$ cat config.mk
export PLATFORM = ihp-sg13g2
export DESIGN_NAME = pc_sequencer
export DESIGN_NICKNAME = d
export VERILOG_FILES = /design/src/rtl/pc_sequencer.sv
export SDC_FILE = /design/constraint.sdc
export NUM_CORES = 1
export LEC_CHECK = 0
export BUFFER_PORTS_ARGS = -buffer_cell sg13g2_buf_2
export CORE_MARGIN = 22
export CORE_UTILIZATION = 35
export DETAILED_ROUTE_END_ITERATION = 16
export PLACE_DENSITY = 0.71
export REMOVE_ABC_BUFFERS = 1
export SLEW_MARGIN = 20
export SYNTH_ARGS = -nofsm -noshare
export SYNTH_HDL_FRONTEND = slang
export SYNTH_SLANG_ARGS = --single-unit
$ cat constraint.sdc
create_clock -name clk -period 3.4 [get_ports clk]
set_input_delay 0.17 -clock clk [delete_from_list [all_inputs] [get_ports clk]]
set_output_delay 0.17 -clock clk [all_outputs]
set_load 0.02 [all_outputs]
$ cat src/rtl/pc_sequencer.sv
`default_nettype none
// ============================================================================
// Module   : pc_sequencer
// Brief    : Program counter and fetch sequencer with branch/jump redirect,
//            post-redirect fetch bubbles and halt/resume. Optional link
//            register enabled by defining LINK_REG_EN.
// Revision : 1.0 - initial release
// ============================================================================
module pc_sequencer #(
  parameter int PC_WIDTH      = 15,
  parameter int RESET_PC      = 0,
  parameter int PC_STEP       = 2,
  parameter int BUBBLE_CYCLES = 1
) (
  input  logic                clk,
  input  logic                reset,
  input  logic                stall_i,
  input  logic                fetch_ready,
  input  logic                branch_req,
  input  logic [31:0]         branch_offset,
  input  logic                jump_req,
  input  logic [31:0]         jump_target,
  input  logic                halt_req,
  input  logic                resume,
`ifdef LINK_REG_EN
  input  logic                link_req,
  output logic [PC_WIDTH-1:0] link_pc,
`endif
  output logic [PC_WIDTH-1:0] pc_out,
  output logic                fetch_valid,
  output logic                redirect_busy,
  output logic                halted
);

  localparam logic [1:0] c_st_run    = 2'd0;
  localparam logic [1:0] c_st_bubble = 2'd1;
  localparam logic [1:0] c_st_halt   = 2'd2;

  localparam logic [PC_WIDTH-1:0] c_reset_pc    = PC_WIDTH'(RESET_PC);
  localparam logic [PC_WIDTH-1:0] c_pc_step     = PC_WIDTH'(PC_STEP);
  localparam logic [2:0]          c_bubble_init = 3'(BUBBLE_CYCLES - 1);

  logic [1:0]          r_state;
  logic [1:0]          w_state_next;
  logic [PC_WIDTH-1:0] r_pc;
  logic [PC_WIDTH-1:0] w_pc_next;
  logic [2:0]          r_cnt;
  logic [2:0]          w_cnt_next;

  // Operands are word indices; scaling by 2 drops the top bit before truncation.
  logic [31:0]         w_jump_shift;
  logic [31:0]         w_branch_shift;
  logic [PC_WIDTH-1:0] w_jump_pc;
  logic [PC_WIDTH-1:0] w_branch_pc;
  logic [PC_WIDTH-1:0] w_step_pc;
  logic                w_unused;

  assign w_jump_shift   = {jump_target[30:0], 1'b0};
  assign w_branch_shift = {branch_offset[30:0], 1'b0};
  assign w_jump_pc      = w_jump_shift[PC_WIDTH-1:0];
  assign w_branch_pc    = r_pc + w_branch_shift[PC_WIDTH-1:0];
  assign w_step_pc      = r_pc + c_pc_step;
  assign w_unused       = ^{w_jump_shift[31:PC_WIDTH], w_branch_shift[31:PC_WIDTH],
                            jump_target[31], branch_offset[31]};

`ifdef LINK_REG_EN
  logic [PC_WIDTH-1:0] r_link;
  logic [PC_WIDTH-1:0] w_link_next;
`endif

  always_ff @(posedge clk) begin
    if (reset) begin
      r_state <= c_st_run;
    end else begin
      r_state <= w_state_next;
    end
  end

  always_ff @(posedge clk) begin
    if (reset) begin
      r_pc  <= c_reset_pc;
      r_cnt <= 3'd0;
`ifdef LINK_REG_EN
      r_link <= '0;
`endif
    end else begin
      r_pc  <= w_pc_next;
      r_cnt <= w_cnt_next;
`ifdef LINK_REG_EN
      r_link <= w_link_next;
`endif
    end
  end

  always_comb begin
    w_state_next = r_state;
    w_pc_next    = r_pc;
    w_cnt_next   = r_cnt;
`ifdef LINK_REG_EN
    w_link_next  = r_link;
`endif
    case (r_state)
      c_st_run: begin
        if (halt_req) begin
          w_state_next = c_st_halt;
        end else if (jump_req) begin
          w_pc_next    = w_jump_pc;
          w_cnt_next   = c_bubble_init;
          w_state_next = c_st_bubble;
`ifdef LINK_REG_EN
          if (link_req) begin
            w_link_next = w_step_pc;
          end
`endif
        end else if (branch_req) begin
          w_pc_next    = w_branch_pc;
          w_cnt_next   = c_bubble_init;
          w_state_next = c_st_bubble;
        end else if (fetch_ready && !stall_i) begin
          w_pc_next = w_step_pc;
        end
      end
      c_st_bubble: begin
        if (halt_req) begin
          w_state_next = c_st_halt;
          w_cnt_next   = 3'd0;
        end else if (r_cnt == 3'd0) begin
          w_state_next = c_st_run;
        end else begin
          w_cnt_next = r_cnt - 3'd1;
        end
      end
      c_st_halt: begin
        if (resume) begin
          w_state_next = c_st_run;
        end
      end
      default: begin
        w_state_next = c_st_run;
      end
    endcase
  end

  // Flags are forced low while reset is applied, independent of held state.
  always_comb begin
    pc_out        = r_pc;
    fetch_valid   = ~reset & (r_state == c_st_run);
    redirect_busy = ~reset & (r_state == c_st_bubble);
    halted        = ~reset & (r_state == c_st_halt);
  end

`ifdef LINK_REG_EN
  assign link_pc = r_link;
`endif

endmodule
`default_nettype wire

# [Word level (Yosys, flattened, before mapping)]
# Index checks and enable logic that the tools add are counted.
[op_classes] muxes=16 n_reduce_logical=9 n_eq_ne=8 add_sub_neg=3 bitwise_logic=5
[op_table] cell="$mux 15" n=3
[op_table] cell="$add 15x15->15" n=1
[op_table] cell="$add 15x2->15 const B" n=1
[op_table] cell="$mux 3" n=5
[op_table] cell="$mux 2" n=6
[op_table] cell="$ne 3x3->1 const B" n=3
[op_table] cell="$pmux 2 s3" n=1
[op_table] cell="$pmux 3 s2" n=1
[op_table] cell="$reduce_and 3->1" n=2
[op_table] cell="$ne 2x2->1 const B" n=2
[op_table] cell="$ne 4x4->1 const B" n=1
[op_table] cell="$reduce_and 4->1" n=1
[op_table] cell="$and 1x1->1" n=3
[op_table] cell="$logic_not 3->1" n=1
[op_table] cell="$reduce_bool 3->1" n=1
[op_table] cell="$sub 3x1->3 const B" n=1
[op_table] cell="$eq 2x1->1 const B" n=1
[op_table] cell="$eq 2x2->1 const B" n=1
[op_table] cell="$logic_not 2->1" n=1
[op_table] cell="$not 1->1" n=2
[op_table] cell="$reduce_bool 2->1" n=1
[op_table] cell="$logic_and 1x1->1" n=1
[op_table] cell="$logic_not 1->1" n=1
[totals] reg_bits=20 input_bits=72 output_inout_bits=18

# [Longest topological paths before layout]
# Gate-level depths: netlist of run 1.
[depth] depth_word=5 mapped_depth=12 mapped_depth_nobuf=10

# [Least setup slack after synthesis of run 1]
# Ideal clock, no wire load.
[synth_path] path_type="reg-to-reg" startpoint="reg r_pc[2], in the netlist pc_out[2]" endpoint="reg r_pc[13], in the netlist pc_out[13]" setup_time_ns=0.138 synth_period_minus_slack_ns=1.831 slack_ns=1.569 arrival_ns=1.693 path_stages_with_launch=13 path_buffers=2 cell_sequence="dfrbpq_1 > buf_8 > a22oi_1 > or3_1 > a22oi_1 > buf_8 > a221oi_1 > a21o_1 > a221oi_1 > nor3_2 > xnor2_1 > mux2_1 > a221oi_1"
[synth_between] elab_chain_len=4 elab_cells_between_ends=5 cone_classes="2 x add/sub; 3 x mux"
[synth_lines] item="start: declaration" line_no="45" rtl="logic [PC_WIDTH-1:0] r_pc;"
[synth_lines] item="start signal: assignment" line_no="81" rtl="r_pc <= c_reset_pc;"
[synth_lines] item="start signal: assignment" line_no="87" rtl="r_pc <= w_pc_next;"
[synth_lines] item="$add 15x2->15" line_no="62" rtl="assign w_step_pc = r_pc + c_pc_step;"
[synth_lines] item="$mux 15" line_no="119" rtl="end else if (fetch_ready && !stall_i) begin"
[synth_lines] item="$mux 15 *" line_no="115" rtl="end else if (branch_req) begin"
[synth_lines] item="$mux 15 *" line_no="106" rtl="end else if (jump_req) begin"
# Every way passes the cells marked *; elsewhere a longest branch is shown, timed or not. The select of a mux whose other input is x is not followed.
# A chain may end at the register's enable or synchronous reset.

# [Final worst setup path of run 1]
# Ends and elaborated chain as after synthesis.

==> results of run 1 <==
registers in the layout, summed over array words and instances, names as in the netlist:
| signal | flops |
|---|---|
| r_cnt | 3 |
| pc_out | 14 |
| r_state | 2 |
synth_stat cells (2+ instances only):
cell	instances
and2_1	9
nor2b_1	7
nand3_1	4
dfrbpq_1	19
a21oi_1	38
nor2_1	35
nand2b_1	18
xor2_1	2
nor3_1	11
a21o_1	10
a221oi_1	10
mux2_1	4
xnor2_1	4
buf_2	4
a22oi_1	18
o21ai_1	44
inv_1	19
nand2_1	32
or3_1	2
buf_8	5
or2_1	4
nand3b_1	3
and3_1	4
buf_1	11
stage by stage:
| step | hold WS, ps | setup WS (ps) | instance area (um^2) |
|---|---|---|---|
| CTS | 109 | 1260 | 4410 |
| detailed placement | 298 | 1220 | 4330 |
| global placement | 280 | 1280 | 4330 |
| floorplan | 223 | 1410 | 3670 |
| global route | 111 | 1100 | 4410 |
| finish | 124 | 1280 | 4410 |
worst max-delay path: cells and delay by family (launching register included):
family / cells / cell delay, ps
buf+inv: 1 / 150
simple gates: 2 / 260
xor+xnor: 1 / 110
mux: 1 / 180
flops: 1 / 210
compound gates: 6 / 1050
routing by layer:
| layer | vias up | track usage (%) | part of all wire (%) |
|---|---|---|---|
| Metal1 | 1285 | - | - |
| Metal5 | - | 0 | 0 |
| Metal3 | 64 | 8.28 | 40 |
| Metal2 | 1050 | 14.6 | 56 |
| Metal4 | 0 | 0 | 3.7 |
layout make-up:
| class | instances | share of cell area [%] |
|---|---|---|
| multi-input combinational | 262 | 56.5 |
| sequential | 19 | 21.1 |
| timing repair buffer | 78 | 15.0 |
| tie | 20 | 3.29 |
| inverter | 19 | 2.35 |
| clock buffer | 5 | 1.65 |
| clock inverter | 1 | 0.123 |
path summary, 6_finish.rpt:
path	startpoint	endpoint	slack, ps
max	pc_out[2]	pc_out[13]	1280
min	halt_req	r_state[0]	120
max reg2reg	pc_out[2]	pc_out[13]	1280
min reg2reg	r_cnt[2]	r_cnt[2]	310
logic make-up (layout without fill, tap and decap cells):
logic type | Yosys count | in the layout | synth area share (%)
mux | 4 | 4 | 1.92
buf+inv | 40 | 103 | 9.29
compound gates | 120 | 120 | 32.0
simple gates | 132 | 132 | 29.6
flops | 19 | 19 | 24.6
xor+xnor | 6 | 6 | 2.30
other cells | 2 | 20 | 0.383
where the power goes:
group	switching (mW)	internal (mW)	total, mW
Combinational	0.0842	0.0606	0.145
Clock	0.0585	0.0551	0.114
Sequential	0.00938	0.317	0.327
==> impl_metrics.env, run 1 <==
export IMPL_cts_sinks=19
export IMPL_drive_gt1_share_pct=14.4
export IMPL_num_rows=27
export IMPL_fin_tns_setup_ps=0
export IMPL_filler_cell_count=717
export IMPL_worstMarginPinSlew_ps=275
export IMPL_end_kind="flop"
export IMPL_hold_depth=2
export IMPL_grt_pass1_wl_mm=13.9
export IMPL_drt_metal2_wl_mm=4.97
export IMPL_critPathSlowestCell="o21ai_1"
export IMPL_slew_limit_headroom_pct=89.0
export IMPL_io_buffer_count=52
export IMPL_cts_resized=0
export IMPL_yosysTopAreaCell="dfrbpq_1"
export IMPL_rsz0062_at_grt="false"
export IMPL_crit_path_cell_trace="buf_1 > a22oi_1 > or3_1 > a22oi_1 > o21ai_1 > a21o_1 > a221oi_1 > nor3_2 > xnor2_1 > mux2_1 > a221oi_1"
export IMPL_place_hpwl_mm=7.41
export IMPL_ys_types=30
export IMPL_drt_iter0_markers=131
export IMPL_grt_ovfl_total=0
export IMPL_status="complete, no violations"
export IMPL_metal4WireLength_um=325
export IMPL_synth_seq_cells=19
export IMPL_antenna_found_initial=0
export IMPL_hold_violations=0
export IMPL_drt_total_wl_mm=8.89
export IMPL_max_vdd_ir_drop_mv=1.11
export IMPL_slew_viol_final=0
export IMPL_num_tap_cells=0
export IMPL_seqCellArea_um2=931
export IMPL_power_uw=585
export IMPL_grt_total_usage_pct=5.53
export IMPL_clk_latency_ps=190
export IMPL_postCtsSetupBuffers=0
export IMPL_final_common_cell="buf_2"
export IMPL_cpPeakStageDelay_ps=220
export IMPL_critPathLaunchType="flop"
export IMPL_nets=477
export IMPL_hold_class="in -> reg"
export IMPL_synth_seq_area_share_pct=24.6
export IMPL_layout_common_cells="buf_2, o21ai_1, a21oi_1"
export IMPL_worstPathRequired_ps=3450
export IMPL_fin_crit_ps=2120
export IMPL_metal3_length_mm=3.59
export IMPL_grt_pass1_vias=2352
export IMPL_criticalPathCategory="reg -> reg"
export IMPL_area_delta_synth_final_pct=16.4
export IMPL_ys_flop_type="dfrbpq_1"
export IMPL_die_height_um=148
export IMPL_remaining_drc_errors=0
export IMPL_crit_fanout=7
export IMPL_synth_top_area_share_pct=24.6
export IMPL_reg2regPathDepth=11
export IMPL_drv_fanout=0
export IMPL_wl_per_cell_um=22.0
export IMPL_core_um2=10600
export IMPL_clock_skew_ps=1.79
export IMPL_grt_max_degree=9
export IMPL_maxCapViolCount=0
export IMPL_dp_cells=398
export IMPL_h_tree_depth=2
export IMPL_numCtsBuffers=5
export IMPL_dr_pass1_iters=4
export IMPL_clk_pin_slew_ps=40
export IMPL_cts_tree="done"
export IMPL_ios=90
export IMPL_diodes=0
export IMPL_ant_nets=0
export IMPL_stdcell_count=404
export IMPL_synth_area_per_cell_um2=11.7
export IMPL_power_leakage_nw=396
export IMPL_avgViaCountPerCell=5.94
export IMPL_dieArea_um2=21900
export IMPL_yosys_warnings=1
export IMPL_max_freq_mhz=472
export IMPL_syn_inst=323
export IMPL_fin_crit_sh_pct=62.3
export IMPL_fin_util_pct=41.7
export IMPL_clk_path_buf_depth=2
export IMPL_multi_input_area_um2=2490
export IMPL_setup_viol=0
export IMPL_power_density_nw_per_um2=133
export IMPL_die_w_um=148
export IMPL_ctsHoldBuffers=0
export IMPL_initial_core_util_pct=35.8
export IMPL_critPathArrivalTime_ps=2170
export IMPL_dr_total_vias=2399
export IMPL_place_congestion=0.511
export IMPL_cts_root_buffer="buf_4"
export IMPL_netlist_area_um2=3790
export IMPL_synth_area_leaders="dfrbpq_1, o21ai_1, a21oi_1"
(Power assumes the default switching activity.)
==> inputs of run 2 (changes only) <==
--- a/config.mk
+++ b/config.mk
@@ -5,11 +5,12 @@
 export SDC_FILE = /design/constraint.sdc
 export NUM_CORES = 1
 export LEC_CHECK = 0
+export ABC_AREA = 1
 export BUFFER_PORTS_ARGS = -buffer_cell sg13g2_buf_2
 export CORE_MARGIN = 22
 export CORE_UTILIZATION = 35
 export DETAILED_ROUTE_END_ITERATION = 16
-export PLACE_DENSITY = 0.71
+export PLACE_DENSITY = 0.77
 export REMOVE_ABC_BUFFERS = 1
 export SLEW_MARGIN = 20
 export SYNTH_ARGS = -nofsm -noshare
==> constraint.sdc (replaced) <==
create_clock -name clk -period 1.75 [get_ports clk]
set_input_delay 0.0875 -clock clk [delete_from_list [all_inputs] [get_ports clk]]
set_output_delay 0.0875 -clock clk [all_outputs]
set_load 0.02 [all_outputs]
==> run 2 against run 1 <==
Compared with the run above:
- the run now ends with setup timing unresolved
- worst setup slack got worse by 1300 ps
- synthesized area decreased by 25%
- via count down 28%
- flip-flop and latch count stayed put
- non-clock buffer count is 8 higher
- routed wire length shrank 23%
- power increased by 90%
- first-iteration DRC count fell by 46%
- combinational power up 77%
==> impl_metrics.env, run 2 <==
export IMPL_yosysTopAreaCell="dfrbpq_1"
export IMPL_hold_class="in -> reg"
export IMPL_dr_total_vias=1728
export IMPL_hold_violations=0
export IMPL_max_freq_mhz=569
export IMPL_placed_area_um2=3440
export IMPL_slew_viol_final=0
export IMPL_fin_crit_sh_pct=100
export IMPL_grt_pass1_wl_mm=10.0
export IMPL_cts_root_buffer="buf_4"
export IMPL_synth_seq_area_share_pct=32.9
export IMPL_maxCapViolCount=0
export IMPL_critPathArrivalTime_ps=1820
export IMPL_numCtsBuffers=5
export IMPL_crit_top_cell="buf_1"
export IMPL_synth_area_per_cell_um2=12.3
export IMPL_drt_iter0_markers=71
export IMPL_syn_inst=229
export IMPL_grt_pass1_vias=1687
export IMPL_clk_pin_slew_ps=50
export IMPL_setup_viol=1
export IMPL_r2r_start="pc_out[3]"
export IMPL_place_hpwl_mm=5.28
export IMPL_hold_depth=2
export IMPL_area_delta_synth_final_pct=30.3
export IMPL_clk_latency_ps=190
export IMPL_die_w_um=134
export IMPL_power_density_nw_per_um2=302
export IMPL_drive_gt1_share_pct=25.2
export IMPL_ant_nets=0
export IMPL_filler_cell_count=509
export IMPL_synth_top_area_share_pct=32.9
export IMPL_worstMarginPinSlew_ps=235
export IMPL_fin_ws_ps=-7.99
export IMPL_reg2reg_slack_ps=-8
export IMPL_num_tap_cells=0
export IMPL_clk_path_buf_depth=2
export IMPL_final_common_cell="buf_2"
export IMPL_remaining_drc_errors=0
export IMPL_synth_top_cells_by_count="a21oi_1, nand2_1, inv_1"
export IMPL_final_area_um2=3680
export IMPL_stdcell_count=330
export IMPL_slew_limit_headroom_pct=90.6
export IMPL_rsz0062_at_grt="true"
export IMPL_avgViaCountPerCell=5.24
export IMPL_whs_endpoint="r_state[1]"
export IMPL_diodes=0
export IMPL_critPathTopFamily="buffers and inverters"
export IMPL_io_buffer_count=52
export IMPL_violations="setup timing"
export IMPL_status="finished with violations"
export IMPL_place_congestion=0.551
export IMPL_initial_core_util_pct=36.2
export IMPL_ys_flop_type="dfrbpq_1"
export IMPL_hold_start="reset"
export IMPL_die_height_um=134
export IMPL_cpPeakStageDelay_ps=210
export IMPL_dieArea_um2=17900
export IMPL_num_rows=23
export IMPL_layout_common_cells="buf_2, buf_1, a21oi_1"
export IMPL_max_vdd_ir_drop_mv=8.41
export IMPL_drt_total_wl_mm=6.81
export IMPL_ys_types=24
export IMPL_nets=403
export IMPL_r2r_end="pc_out[5]"
export IMPL_h_tree_depth=2
export IMPL_synth_area_leaders="dfrbpq_1, a21oi_1, o21ai_1"
export IMPL_fin_crit_ps=1760
export IMPL_grt_total_usage_pct=5.06
export IMPL_wl_per_cell_um=20.6
export IMPL_core_um2=7800
export IMPL_drv_fanout=0
export IMPL_critPathBufInv=10
export IMPL_cts_sinks=19
export IMPL_ios=90
export IMPL_power_mw=1.11
export IMPL_dr_pass1_iters=4
export IMPL_critPathLaunchType="flop"
export IMPL_cts_tree="done"
export IMPL_criticalPathCategory="reg -> reg"
export IMPL_reg2regPathDepth=19
export IMPL_yosys_warnings=1
export IMPL_dp_cells=303
export IMPL_clock_skew_ps=7.65
export IMPL_crit_fanout=4
export IMPL_netlist_area_um2=2830
export IMPL_power_leakage_nw=270
export IMPL_grt_max_degree=9
export IMPL_critPathSlowestCell="dfrbpq_1"
export IMPL_grt_ovfl_total=0
export IMPL_crit_path_cell_trace="nand3_1 > nor2b_2 > nand2_1 > nand2_2 > nand2_2 > nand2_2 > buf_1 > buf_1 > buf_1 > buf_1 > buf_1 > buf_1 > buf_1 > buf_1 > buf_1 > buf_1 > xnor2_1 > a21o_1 > a21oi_1"
export IMPL_largest_reg_flops=14
export IMPL_end_kind="flop"
export IMPL_worstPathRequired_ps=1810
export IMPL_antenna_found_initial=0
export IMPL_synth_seq_cells=19
run 2: cell types whose count changed after synthesis, moves of 6 or more:
cell / previous run / this run
a21oi_1: 38 / 29
nand3_1: 4 / 15
nand2_2: 0 / 16
nand2b_1: 18 / 7
a22oi_1: 18 / 0
and2_1: 9 / 0
a221oi_1: 10 / 4
o21ai_1: 44 / 24
nor2_1: 35 / 11
inv_1: 19 / 27
run 2: final cells by class:
type | instances | area (um^2) | share of cell area [%]
inverters | 27 | 147 | 3.99
flip-flops and latches | 19 | 934 | 25.4
multi-input cells | 172 | 1650 | 45.0
tie cells | 20 | 145 | 3.94
clock inverters | 1 | 5.44 | 0.148
clock buffers | 5 | 72.6 | 1.97
repair buffers | 86 | 720 | 19.6
run 2: metal layers:
layer,vias up,part of all wire (%),track usage [%],wire length (um)
Metal5,-,0,0,0
Metal4,0,2.4,0.0799,163
Metal3,34,42,7.88,2850
Metal2,739,56,12.9,3800
Metal1,955,-,-,-
run 2: how the worst max path moves through the flow:
| stage | start | to | cells past startpoint |
|---|---|---|---|
| final | pc_out[3] | pc_out[5] | 19 |
| after global routing | pc_out[3] | pc_out[5] | 19 |
| after CTS | pc_out[3] | pc_out[13] | 21 |
| after detailed placement | branch_req | pc_out[13] | 22 |
| after global placement | branch_req | pc_out[14] | 23 |
| after floorplan | pc_out[1] | pc_out[13] | 21 |
run 2: timing repair:
item,CTS,global route
setup buffers,0,21
hold buffers,0,0
gates resized for setup,0,4
setup endpoints to repair,0,3
run 2: kinds of logic after synthesis:
group	share of synthesized area, %
and+or+nand+nor	29.5
AOI/OAI and AO/OA	24.1
buffers and inverters	8.22
DFF	32.9
xor gates and xnor gates	4.62
other	0.514
run 2: power breakdown:
part / internal [mW] / switching, mW
combinational: 0.107 / 0.149
clock: 0.107 / 0.107
sequential: 0.626 / 0.0163
run 2: per-stage QoR:
| step | util (%) | setup slack (ps) | TNS [ps] | hold WS [ps] |
|---|---|---|---|---|
| 2_1_floorplan | - | 164 | 0 | 137 |
| 3_3_place_gp | 44.1 | 87.3 | 0 | 225 |
| 3_5_place_dp | 44.1 | 64.0 | 0 | 228 |
| 4_1_cts | 45.1 | 52.5 | 0 | 21.6 |
| 5_1_grt | 47.2 | -118 | -196 | 26.3 |
| 6_report | 47.2 | -7.99 | -7.99 | 32.3 |
